**config.mk**
```make
export PLATFORM = asap7
export DESIGN_NAME = cdb_arbiter
export DESIGN_NICKNAME = d
export VERILOG_FILES = /design/src/rtl/cdb_pkg.sv /design/src/rtl/cdb_arbiter_rr.sv /design/src/rtl/cdb_arbiter.sv
export SDC_FILE = /design/constraint.sdc
export NUM_CORES = 1
export LEC_CHECK = 0
export BUFFER_PORTS_ARGS = -buffer_cell BUFx2_ASAP7_75t_R
export CAP_MARGIN = 15
export CELL_PAD_IN_SITES_DETAIL_PLACEMENT = 0
export CELL_PAD_IN_SITES_GLOBAL_PLACEMENT = 1
export CORE_MARGIN = 1.2
export CORE_UTILIZATION = 33
export CORNER = TC
export CTS_CLUSTER_DIAMETER = 5
export DETAILED_ROUTE_END_ITERATION = 12
export PLACE_DENSITY = 0.82
export REMOVE_ABC_BUFFERS = 1
export SLEW_MARGIN = 25
export SYNTH_ARGS = -nofsm -noshare
export SYNTH_HDL_FRONTEND = slang
export SYNTH_SLANG_ARGS = --single-unit
```
**constraint.sdc**
```tcl
# times in ps, capacitances in fF
create_clock -name clk -period 344 [get_ports clk]
set_input_delay 17.2 -clock clk [delete_from_list [all_inputs] [get_ports clk]]
set_output_delay 17.2 -clock clk [all_outputs]
set_load 10 [all_outputs]
```
**src/rtl/cdb_pkg.sv**
```systemverilog
// Shared CDB definitions: widths, broadcast payload type, FU index constants.
// Latency: n/a (types and constants only).
// Backpressure: n/a.
package cdb_pkg;

    localparam int DATA_WIDTH = 32;
    localparam int REG_ID_W   = 5;
    localparam int ISS_ID_W   = 8;
    localparam int FU_ID_W    = 4;

    // Broadcast record seen by reservation stations, ROB and rename logic
    typedef struct packed {
        logic                  valid;
        logic [DATA_WIDTH-1:0] value;
        logic [REG_ID_W-1:0]   reg_id;
        logic [FU_ID_W-1:0]    fu_id;
        logic [ISS_ID_W-1:0]   iss_id;
    } cdb_payload_t;

    // Constant FU ids wired into the execution units
    localparam logic [FU_ID_W-1:0] FU_ALU0 = 4'd0;
    localparam logic [FU_ID_W-1:0] FU_ALU1 = 4'd1;
    localparam logic [FU_ID_W-1:0] FU_MUL  = 4'd2;
    localparam logic [FU_ID_W-1:0] FU_LSU  = 4'd3;

    // FU index increment modulo the real FU count, not the index width
    function automatic int fu_wrap_inc(input int idx, input int n);
        return (idx + 1 >= n) ? 0 : idx + 1;
    endfunction

endpackage

```
**src/rtl/cdb_arbiter_rr.sv**
```systemverilog
// Round-robin arbiter: one-hot grant and winner index from N request lines.
// Latency: grant is combinational from i_req; pointer advances on the clock.
// Backpressure: losers receive no grant and are expected to hold their request.
module rr_arbiter
    import cdb_pkg::*;
#(
    parameter int N     = 4,
    parameter int IDX_W = 4
) (
    input  logic             clk,
    input  logic             reset,
    input  logic [N-1:0]     i_req,
    output logic [N-1:0]     o_grant,
    output logic [IDX_W-1:0] o_win,
    output logic             o_gnt_vld
);

    logic [IDX_W-1:0] r_ptr;
    logic [N-1:0]     w_mask;
    logic [2*N-1:0]   w_dbl;
    logic             w_hit;
    logic [IDX_W-1:0] w_win;

    // Lower half keeps only requests at/after the pointer, upper half all of
    // them; the lowest set bit of the doubled vector is the round-robin winner.
    always_comb begin
        w_mask = '0;
        for (int i = 0; i < N; i++) begin
            w_mask[i] = (i >= int'(r_ptr));
        end
        w_dbl = {i_req, i_req & w_mask};
        w_hit = 1'b0;
        w_win = '0;
        for (int i = 2*N-1; i >= 0; i--) begin
            if (w_dbl[i]) begin
                w_hit = 1'b1;
                w_win = IDX_W'(i % N);
            end
        end
    end

    // A grant raised while reset is high is void
    assign o_gnt_vld = w_hit & ~reset;
    assign o_grant   = o_gnt_vld ? (N'(1) << w_win) : '0;
    assign o_win     = w_win;

    // Priority moves to the FU just after the winner; held when idle
    always_ff @(posedge clk) begin
        if (reset) begin
            r_ptr <= '0;
        end else if (o_gnt_vld) begin
            r_ptr <= IDX_W'(fu_wrap_inc(int'(w_win), N));
        end
    end

endmodule

```
**src/rtl/cdb_arbiter.sv**
```systemverilog
// Common Data Bus arbiter: round-robin grant among FUs, registered broadcast.
// Latency: fu_ack same cycle as fu_req; broadcast one cycle after the grant.
// Backpressure: non-granted FUs hold fu_req and payload until acked.
module cdb_arbiter
    import cdb_pkg::*;
#(
    parameter int NUM_FU     = 4,
    parameter int DATA_WIDTH = cdb_pkg::DATA_WIDTH,
    parameter int REG_ID_W   = cdb_pkg::REG_ID_W,
    parameter int ISS_ID_W   = cdb_pkg::ISS_ID_W,
    parameter int FU_ID_W    = cdb_pkg::FU_ID_W
) (
    input  logic                         clk,
    input  logic                         reset,
    input  logic [NUM_FU-1:0]            fu_req,
    output logic [NUM_FU-1:0]            fu_ack,
    input  logic [NUM_FU*DATA_WIDTH-1:0] fu_value,
    input  logic [NUM_FU*REG_ID_W-1:0]   fu_reg_id,
    input  logic [NUM_FU*ISS_ID_W-1:0]   fu_iss_id,
    input  logic                         flush,
    output logic                         cdb_valid,
    output logic [DATA_WIDTH-1:0]        cdb_value,
    output logic [REG_ID_W-1:0]          cdb_reg_id,
    output logic [FU_ID_W-1:0]           cdb_fu_id,
    output logic [ISS_ID_W-1:0]          cdb_iss_id
);

    logic [FU_ID_W-1:0]    w_win;
    logic                  w_gnt_vld;
    logic [DATA_WIDTH-1:0] w_value;
    logic [REG_ID_W-1:0]   w_reg_id;
    logic [ISS_ID_W-1:0]   w_iss_id;

    logic                  r_cdb_valid;
    logic [DATA_WIDTH-1:0] r_cdb_value;
    logic [REG_ID_W-1:0]   r_cdb_reg_id;
    logic [FU_ID_W-1:0]    r_cdb_fu_id;
    logic [ISS_ID_W-1:0]   r_cdb_iss_id;

    rr_arbiter #(
        .N     (NUM_FU),
        .IDX_W (FU_ID_W)
    ) u_rr (
        .clk       (clk),
        .reset     (reset),
        .i_req     (fu_req),
        .o_grant   (fu_ack),
        .o_win     (w_win),
        .o_gnt_vld (w_gnt_vld)
    );

    // Winner's payload slices
    always_comb begin
        w_value  = fu_value[w_win*DATA_WIDTH +: DATA_WIDTH];
        w_reg_id = fu_reg_id[w_win*REG_ID_W +: REG_ID_W];
        w_iss_id = fu_iss_id[w_win*ISS_ID_W +: ISS_ID_W];
    end

    // Broadcast register: flushed grants still drain but are never marked valid
    always_ff @(posedge clk) begin
        if (reset) begin
            r_cdb_valid  <= 1'b0;
            r_cdb_value  <= '0;
            r_cdb_reg_id <= '0;
            r_cdb_fu_id  <= '0;
            r_cdb_iss_id <= '0;
        end else if (w_gnt_vld) begin
            r_cdb_valid  <= ~flush;
            r_cdb_value  <= w_value;
            r_cdb_reg_id <= w_reg_id;
            r_cdb_fu_id  <= w_win;
            r_cdb_iss_id <= w_iss_id;
        end else begin
            r_cdb_valid  <= 1'b0;
        end
    end

    assign cdb_valid  = r_cdb_valid;
    assign cdb_value  = r_cdb_value;
    assign cdb_reg_id = r_cdb_reg_id;
    assign cdb_fu_id  = r_cdb_fu_id;
    assign cdb_iss_id = r_cdb_iss_id;

endmodule

```
Word level (Yosys, flattened, before mapping):

Index checks and enable logic that the tools add are counted.

* add/subtract/negate cells: 1
* multipliers: 1
* magnitude comparators: 5
* shifts and indexed selects: 4
* muxes and demuxes: 18
* bitwise operators: 5
* reductions and logical operators: 1

Operator list (count)
* $shiftx A128 B10 Y32: 1
* $ge A32 B4 Y1 const B: 1
* $shiftx A32 B8 Y8: 1
* $shiftx A20 B8 Y5: 1
* $mux W2: 8
* $ge A1 B4 Y1 const A: 2
* $ge A2 B4 Y1 const A: 2
* $mux W1: 8
* $mux W4: 2
* $mul A4 B3 Y7 const B: 1
* $and A4 B4 Y4: 1
* $shl A1 B2 Y4 const A: 1
* $add A2 B1 Y3 const B: 1
* $not A1 Y1: 3
* $reduce_or A2 Y1: 1
* $and A1 B1 Y1: 1

* bits in registers: 54
* input bits: 187
* output and inout port bits: 54
* word-level logic and storage cells: 41

Depth between registers and ports, before layout:

Gate-level depths: netlist of the first run.

* depth after elaboration: 11
* mapped depth: 8

Cells and area by module:

From an unflattened synthesis of the first run, not the netlist that was laid out.

* cells, all modules: 422
* area, all modules: 61.892 sq um

By module, submodules not included
* cdb_arbiter: times used 1, cells each 379, area each 57.591 sq um, seq. area each 14.580 sq um
* rr_arbiter: times used 1, cells each 43, area each 4.301 sq um, seq. area each 0.583 sq um

Least setup slack after synthesis of the first run:

OpenSTA, ideal clock, no wires.

* kind: register -> output
* from: register u_rr.r_ptr[1]
* to: output fu_ack[0]
* arrival time: 254.4 ps
* data required time: 326.8 ps
* slack: 72.4 ps
* stages on the path, launching flop included: 7
* path buffers: 2
* cell sequence: DFFHQNx1 > INVx2 > AND3x1 > AO211x2 > BUFx6f > BUFx2 > AND3x1

* cells in the longest elaborated chain, start to end: 8

RTL lines
* start: declaration: RTL line cdb_arbiter_rr.sv:18 `logic [IDX_W-1:0] r_ptr;`
* start signal: assignment: RTL line cdb_arbiter_rr.sv:52 `r_ptr <= IDX_W'(fu_wrap_inc(int'(w_win), N));`
* $ge A2 B4 Y1: RTL line cdb_arbiter_rr.sv:29 `w_mask[i] = (i >= int'(r_ptr));`
* $and A4 B4 Y4 (*): RTL line cdb_arbiter_rr.sv:31 `w_dbl = {i_req, i_req & w_mask};`
* $mux W2 / $mux W1 (equally long branches) (4 in series): RTL line cdb_arbiter_rr.sv:35 `if (w_dbl[i]) begin`
* $shl A1 B2 Y4 / $and A1 B1 Y1 (equally long branches): RTL line cdb_arbiter_rr.sv:44, cdb_arbiter_rr.sv:43
* $mux W4 (*): RTL line cdb_arbiter_rr.sv:44 `assign o_grant = o_gnt_vld ? (N'(1) << w_win) : '0;`
* end: declaration: RTL line cdb_arbiter.sv:16 `output logic [NUM_FU-1:0] fu_ack,`

Mark *: on every way between the ends. The rest lies on a longest branch, timed or not.

Final worst setup path of the first run:

* from: register u_rr.r_ptr[1]
* to: register r_cdb_value[10], in the netlist cdb_value[10]

* cells in the longest elaborated chain, start to end: 7

RTL lines
* $ge A2 B4 Y1: RTL line cdb_arbiter_rr.sv:29
* $and A4 B4 Y4 (*): RTL line cdb_arbiter_rr.sv:31
* $mux W2 / $mux W1 (equally long branches) (4 in series): RTL line cdb_arbiter_rr.sv:35
* $shiftx A128 B10 Y32 / $and A1 B1 Y1 (equally long branches): RTL line cdb_arbiter.sv:54, cdb_arbiter_rr.sv:43
* end signal: assignment: RTL line cdb_arbiter.sv:69 `r_cdb_value <= w_value;`
* end: declaration: RTL line cdb_arbiter.sv:35 `logic [DATA_WIDTH-1:0] r_cdb_value;`

Marked as above.
A chain may end at the register's enable or synchronous reset.

==> flow_metrics.py, run 1 <==
metrics = {
    "setup_path": {
        "worstPathArrival_ps": 391,
        "start_kind": "flop",
        "path_max_fanout": 71,
        "cp-end-kind": "flop",
        "critPathKind": "flop to flop",
        "ff2ff_path_depth": 7,
        "critPathRequiredTime_ps": 401,
    },
    "sta": {
        "whs_ps": 12.3,
        "skew_ps": 2.10,
        "worst_slew_pin_slew_ps": 165,
        "finalSetupViolCount": 0,
        "post-route-period-util_pct": 97.2,
        "fmax_mhz": 2990,
        "timing.slew.headroom_pct": 48.5,
        "slew_violations": 0,
        "period_minus_slack_ps": 334,
        "hold_viol_final": 0,
        "fin_setup_tns_ps": 0,
    },
    "drt": {
        "vias": 4968,
        "m2Wirelength_microns": 523,
        "wl_microns": 1480,
        "vias_per_cell": 6.19,
        "wl_m3_microns": 612,
        "drcViolationCount": 0,
        "first_pass_iters": 4,
        "dr.first_iter.drc_count": 177,
        "wl_per_cell_microns": 1.84,
        "routed-wl-m4_microns": 203,
        "ant_nets": 0,
    },
    "grt": {
        "grt_overflow": 0,
        "grt_start_max_net_pins": 72,
        "grt_pass1_vias": 5001,
        "grt_pass1_wl_microns": 2330,
        "grtUsageTotal_pct": 8.00,
    },
    "cells_and_area": {
        "area.growth.synth_to_final_pct": 43.3,
        "diodes": 0,
        "nNetsFinal": 899,
        "fin_util_pct": 48.8,
        "fillCellCount": 802,
        "drive_gt1_share_pct": 70.1,
    },
    "logic_synthesis": {
        "synth_cells": 442,
        "yosys-top-cells-area": "DFFHQNx1, AND2x2, AO221x1, OA21x2, AO21x1",
        "synth_top_flop_cell": "DFFHQNx1",
        "ys_warn_count": 1,
        "netlist_area_sq_um": 51.4,
        "synth.most_common_cell": "AND2x2",
        "yosys.area.top_type": "DFFHQNx1",
        "synthDistinctLibCells": 23,
        "syn_area_per_cell_sq_um": 0.116,
        "ys_ff_latch": 50,
        "synth-async-reset-ratio_pct": 0,
        "synth_top_area_share_pct": 28.4,
        "synth_common_cells": "AND2x2, INVx1, DFFHQNx1",
        "yosysSeqAreaShare_pct": 28.4,
    },
    "pwr": {
        "p_leak_nw": 66.7,
        "vdd_ir_drop_max_mv": 2.10,
        "switchingPower_mw": 0.276,
        "powerDensity_nw_per_um2": 9530,
        "seqPwrFrac_pct": 31.6,
        "pwr-share-comb_pct": 54.0,
        "intPower_mw": 0.426,
        "sw_frac_of_total_pct": 39.3,
        "clkPwrFrac_pct": 14.5,
    },
    "cts": {
        "htreeDepth": 2,
        "clockRootBuffer": "BUFx4",
        "cts_sinks": 50,
        "cts_buffer_depth": 2,
        "clk_pin_slew_ps": 28,
        "insertion_delay_ps": 58,
        "cts-buffers-inserted": 5,
        "cts_tree": "done",
    },
    "min_path": {
        "min_path_cells": 4,
        "min_path_type": "input pin to flop",
    },
    "run": {
        "maxCapViolations": 0,
    },
    "die": {
        "core_area_sq_um": 151,
        "ios": 241,
        "die_h_microns": 14.9,
        "start_util_pct": 34.1,
        "fp-row-count": 45,
        "die_x_microns": 14.9,
        "dieArea_sq_um": 222,
    },
    "placed_design": {
        "portBuffers": 238,
        "gp_congestion": 0.563,
        "hpwl_microns": 1140,
    },
    "outcome": {
        "status": "completed",
    },
}
==> final timing paths <==
kind	from	to	slack [ps]
worst max-delay path	u_rr.r_ptr[1]$_SDFFE_PP0P_	cdb_value[10]$_SDFFE_PP0P_	10
worst min-delay path	fu_value[59]	cdb_value[27]$_SDFFE_PP0P_	12
worst max register to register	u_rr.r_ptr[1]$_SDFFE_PP0P_	cdb_value[10]$_SDFFE_PP0P_	10
worst min register to register	cdb_fu_id[0]$_SDFFE_PP0P_	cdb_fu_id[0]$_SDFFE_PP0P_	66
==> power by group through the flow <==
stage / combinational (mW) / clock [mW] / sequential, mW
after detailed placement: 0.366 / 0 / 0.229
after floorplan: 0.286 / 0 / 0.229
final: 0.379 / 0.102 / 0.222
after global routing: 0.395 / 0.110 / 0.223
after global placement: 0.364 / 0 / 0.229
after CTS: 0.379 / 0.106 / 0.222
==> sequential cells by signal, summed over array words and instances (netlist names) <==
| name | cells |
|---|---|
| cdb_fu_id | 2 |
| cdb_iss_id | 8 |
| cdb_reg_id | 5 |
| cdb_valid | 1 |
| cdb_value | 32 |
| u_rr.r_ptr | 2 |
==> routing by layer <==
layer  part of all wire [%]  GRT usage (%)
M7                        0              0
M6                        0              0
M5                      9.4           4.74
M4                       14           4.53
M3                       41           14.3
M2                       35           16.0
==> metrics by stage <==
stage	cell area (sq um)	cells	setup WS, ps	power [mW]
floorplan	47.8	407	-210	0.515
global placement	68.7	743	52.2	0.593
detailed placement	68.7	743	43.6	0.596
CTS	73.4	801	-1.61	0.706
global route	73.7	803	-0.831	0.728
finish	73.7	803	9.68	0.702
==> worst max-delay path, stage by stage (launching register included) <==
cell	delay, ps
DFFHQNx1	66
AND2x2	29
OA21x2	29
AO211x2	27
BUFx10	28
AND2x2	51
OA21x2	24
AO221x1	30
==> final cells by class <==
| type | count | area [sq um] | share of cell area, % |
|---|---|---|---|
| clock buffers | 8 | 0.904 | 1.23 |
| tie cells | 2 | 0.0875 | 0.119 |
| inverters | 56 | 2.49 | 3.38 |
| flip-flops and latches | 50 | 14.6 | 19.8 |
| repair buffers | 298 | 22.3 | 30.3 |
| well taps | 90 | 2.62 | 3.56 |
| multi-input cells | 299 | 30.7 | 41.6 |
==> cell families (layout without fill, tap and decap cells) <==
| kind of cell | Yosys count | in the layout | share of synthesized area (%) |
|---|---|---|---|
| flip-flops | 50 | 50 | 28.4 |
| AND/OR/NAND/NOR | 149 | 149 | 26.6 |
| buffers and inverters | 92 | 362 | 11.9 |
| AO/OA/AOI/OAI | 150 | 150 | 33.0 |
| other | 1 | 2 | 0.0851 |
==> layout by cell type, fill, tap and decap left out <==
cell type	synthesis	layout
AND3x1	4	4
AO221x1	45	45
BUFx3	0	9
BUFx6f	11	3
AO22x1	4	4
INVx1	53	53
OA21x2	47	47
BUFx4	0	5
AND2x4	10	10
NOR2x2	1	1
OAI22x1	1	1
TIELOx1	1	2
AO211x2	1	1
DFFHQNx1	50	50
BUFx4f	5	1
OA211x2	1	1
AND2x2	130	130
AOI21x1	1	1
NOR2x1	3	3
OR4x1	1	1
AOI211x1	1	1
BUFx10	0	3
INVx2	3	3
BUFx2	20	285
AO21x2	1	1
AO21x1	48	48
==> timing repair <==
action | 4_1_cts | 5_1_grt
endpoints found under the setup margin | 4 | 4
hold buffers | 49 | 0
hold endpoints to repair | 46 | 0
gates resized for setup | 5 | 5
pin swaps | 0 | 1
setup buffers | 1 | 2
No activity file was read; power rests on OpenSTA's default activity.
==> run 2: changes to the inputs <==
BUFFER_PORTS_ARGS = default   (was -buffer_cell BUFx2_ASAP7_75t_R)
CORE_UTILIZATION = 40   (was 33)
DONT_BUFFER_PORTS = 1   (was default)
PLACE_DENSITY = 0.73   (was 0.82)
==> flow_metrics.py, run 2 (synthesized netlist as in run 1, its figures left out) <==
metrics = {
    "pwr": {
        "powerDensity_nw_per_um2": 11000,
        "p_leak_nw": 56.9,
        "clkPwrFrac_pct": 15.6,
        "seqPwrFrac_pct": 31.9,
        "finalPower_mw": 0.695,
        "sw_frac_of_total_pct": 39.4,
        "vdd_ir_drop_max_mv": 5.87,
        "intPower_mw": 0.421,
        "switchingPower_mw": 0.274,
        "pwr-share-comb_pct": 52.5,
    },
    "cells_and_area": {
        "fillCellCount": 618,
        "largest_reg_flops": 32,
        "final_common_cell": "BUFx2",
        "area.growth.synth_to_final_pct": 22.7,
        "diodes": 0,
        "layout_common_cells": "BUFx2, AND2x2, INVx1, DFFHQNx1, AO21x1",
        "multi_input_area_sq_um": 30.8,
        "nNetsFinal": 755,
        "regArea_sq_um": 14.6,
        "drive_gt1_share_pct": 63.1,
    },
    "grt": {
        "grtUsageTotal_pct": 8.28,
        "grt_start_max_net_pins": 94,
        "grt_pass1_vias": 4113,
        "grt_pass1_wl_microns": 2050,
        "grt_overflow": 0,
    },
    "run": {
        "maxCapViolations": 0,
    },
    "sta": {
        "worst_slew_pin_slew_ps": 112,
        "fin_setup_tns_ps": 0,
        "hold_viol_final": 0,
        "finalSetupViolCount": 0,
        "post-route-period-util_pct": 97.2,
        "slew_violations": 0,
        "worst_slack_ps": 9.62,
        "skew_ps": 2.66,
        "timing.slew.headroom_pct": 64.9,
        "fmax_mhz": 2990,
        "period_minus_slack_ps": 334,
    },
    "min_path": {
        "min_to": "cdb_fu_id[1]$_SDFFE_PP0P_",
        "min_path_type": "input pin to flop",
        "min_path_cells": 3,
        "hold_start": "reset",
    },
    "placed_design": {
        "hpwl_microns": 989,
        "gp_congestion": 0.540,
        "portBuffers": 0,
        "place_ws_ps": 39.7,
    },
    "cts": {
        "cts_sinks": 50,
        "cts-buffers-inserted": 5,
        "cts_buffer_depth": 2,
        "cts_tree": "done",
        "clockRootBuffer": "BUFx4",
        "clk_pin_slew_ps": 27,
        "insertion_delay_ps": 58,
        "htreeDepth": 2,
    },
    "die": {
        "fp-row-count": 41,
        "core_area_sq_um": 125,
        "start_util_pct": 41.2,
        "die_h_microns": 13.7,
        "ios": 241,
        "die_x_microns": 13.7,
        "dieArea_sq_um": 189,
    },
    "setup_path": {
        "reg2reg_slack_ps": 10,
        "worstPathArrival_ps": 394,
        "cp-end-kind": "flop",
        "r2r-end": "cdb_value[24]$_SDFFE_PP0P_",
        "start_kind": "flop",
        "ff2ff_path_depth": 9,
        "critPathKind": "flop to flop",
        "critPathRequiredTime_ps": 404,
        "path_max_fanout": 93,
        "r2r-start": "u_rr.r_ptr[1]$_SDFFE_PP0P_",
    },
    "drt": {
        "dr.first_iter.drc_count": 180,
        "vias": 4375,
        "first_pass_iters": 4,
        "wl_microns": 1370,
        "vias_per_cell": 6.72,
        "wl_per_cell_microns": 2.10,
        "drcViolationCount": 0,
        "ant_nets": 0,
    },
    "outcome": {
        "status": "completed",
    },
}
==> run 2: layer usage <==
layer,global-route usage [%],up-vias,routed length (microns)
M1,-,1736,-
M2,16.7,2107,464
M3,13.8,415,531
M4,6.60,113,247
M5,4.30,2,123
M6,0,2,0
M7,0,-,0
==> run 2: worst max path at each step <==
stage	startpoint	end	slack, ps	cells after the start
floorplan	u_rr.r_ptr[1]$_SDFFE_PP0P_	cdb_iss_id[0]$_SDFFE_PP0P_	-210	6
global placement	u_rr.r_ptr[1]$_SDFFE_PP0P_	cdb_value[21]$_SDFFE_PP0P_	45	7
detailed placement	u_rr.r_ptr[1]$_SDFFE_PP0P_	cdb_value[2]$_SDFFE_PP0P_	40	7
CTS	u_rr.r_ptr[0]$_SDFFE_PP0P_	fu_ack[2]	4	7
global route	u_rr.r_ptr[1]$_SDFFE_PP0P_	cdb_iss_id[2]$_SDFFE_PP0P_	-4	9
finish	u_rr.r_ptr[1]$_SDFFE_PP0P_	cdb_value[24]$_SDFFE_PP0P_	10	9
==> run 2: cell type report <==
cell class,count,area share (%)
Clock buffer,7,1.46
Tie cell,2,0.139
Clock inverter,1,0.116
Inverter,56,3.98
Tap cell,82,3.79
Sequential cell,50,23.1
Timing Repair Buffer,154,18.6
Multi-Input combinational cell,299,48.8
==> run 2: per-stage QoR <==
| step | hold slack, ps | instance area (sq um) | instances | util [%] |
|---|---|---|---|---|
| finish | 8.23 | 63.1 | 651 | 50.5 |
| global route | 6.41 | 63.1 | 651 | 50.5 |
| CTS | -23.1 | 59.9 | 610 | 48.0 |
| detailed placement | 25.7 | 51.3 | 499 | 41.0 |
| global placement | 25.1 | 51.3 | 499 | 41.0 |
| floorplan | 24.4 | 47.8 | 407 | - |
==> run 2: what timing repair did <==
item                                    in CTS  in global routing
hold buffers                               102                 39
endpoints found under the setup margin       3                 20
setup buffers                                1                  2
gates resized for setup                      6                  5
pin swaps                                    0                  1
hold endpoints to repair                    49                 16
==> run 2: power by group through the flow <==
stage	Clock (mW)	Combinational, mW	Sequential [mW]
after detailed placement	0	0.300	0.229
after floorplan	0	0.286	0.229
final	0.108	0.365	0.222
after CTS	0.112	0.346	0.222
after global routing	0.117	0.380	0.223
after global placement	0	0.298	0.229
==> run 2: critical path: stages, from the launching register on <==
cell	delay, ps
DFFHQNx1	66
INVx2	22
AND3x1	34
AOI211x1	16
BUFx10	42
AND2x2	41
AO21x1	22
BUFx2	19
AO221x1	28
BUFx2	20
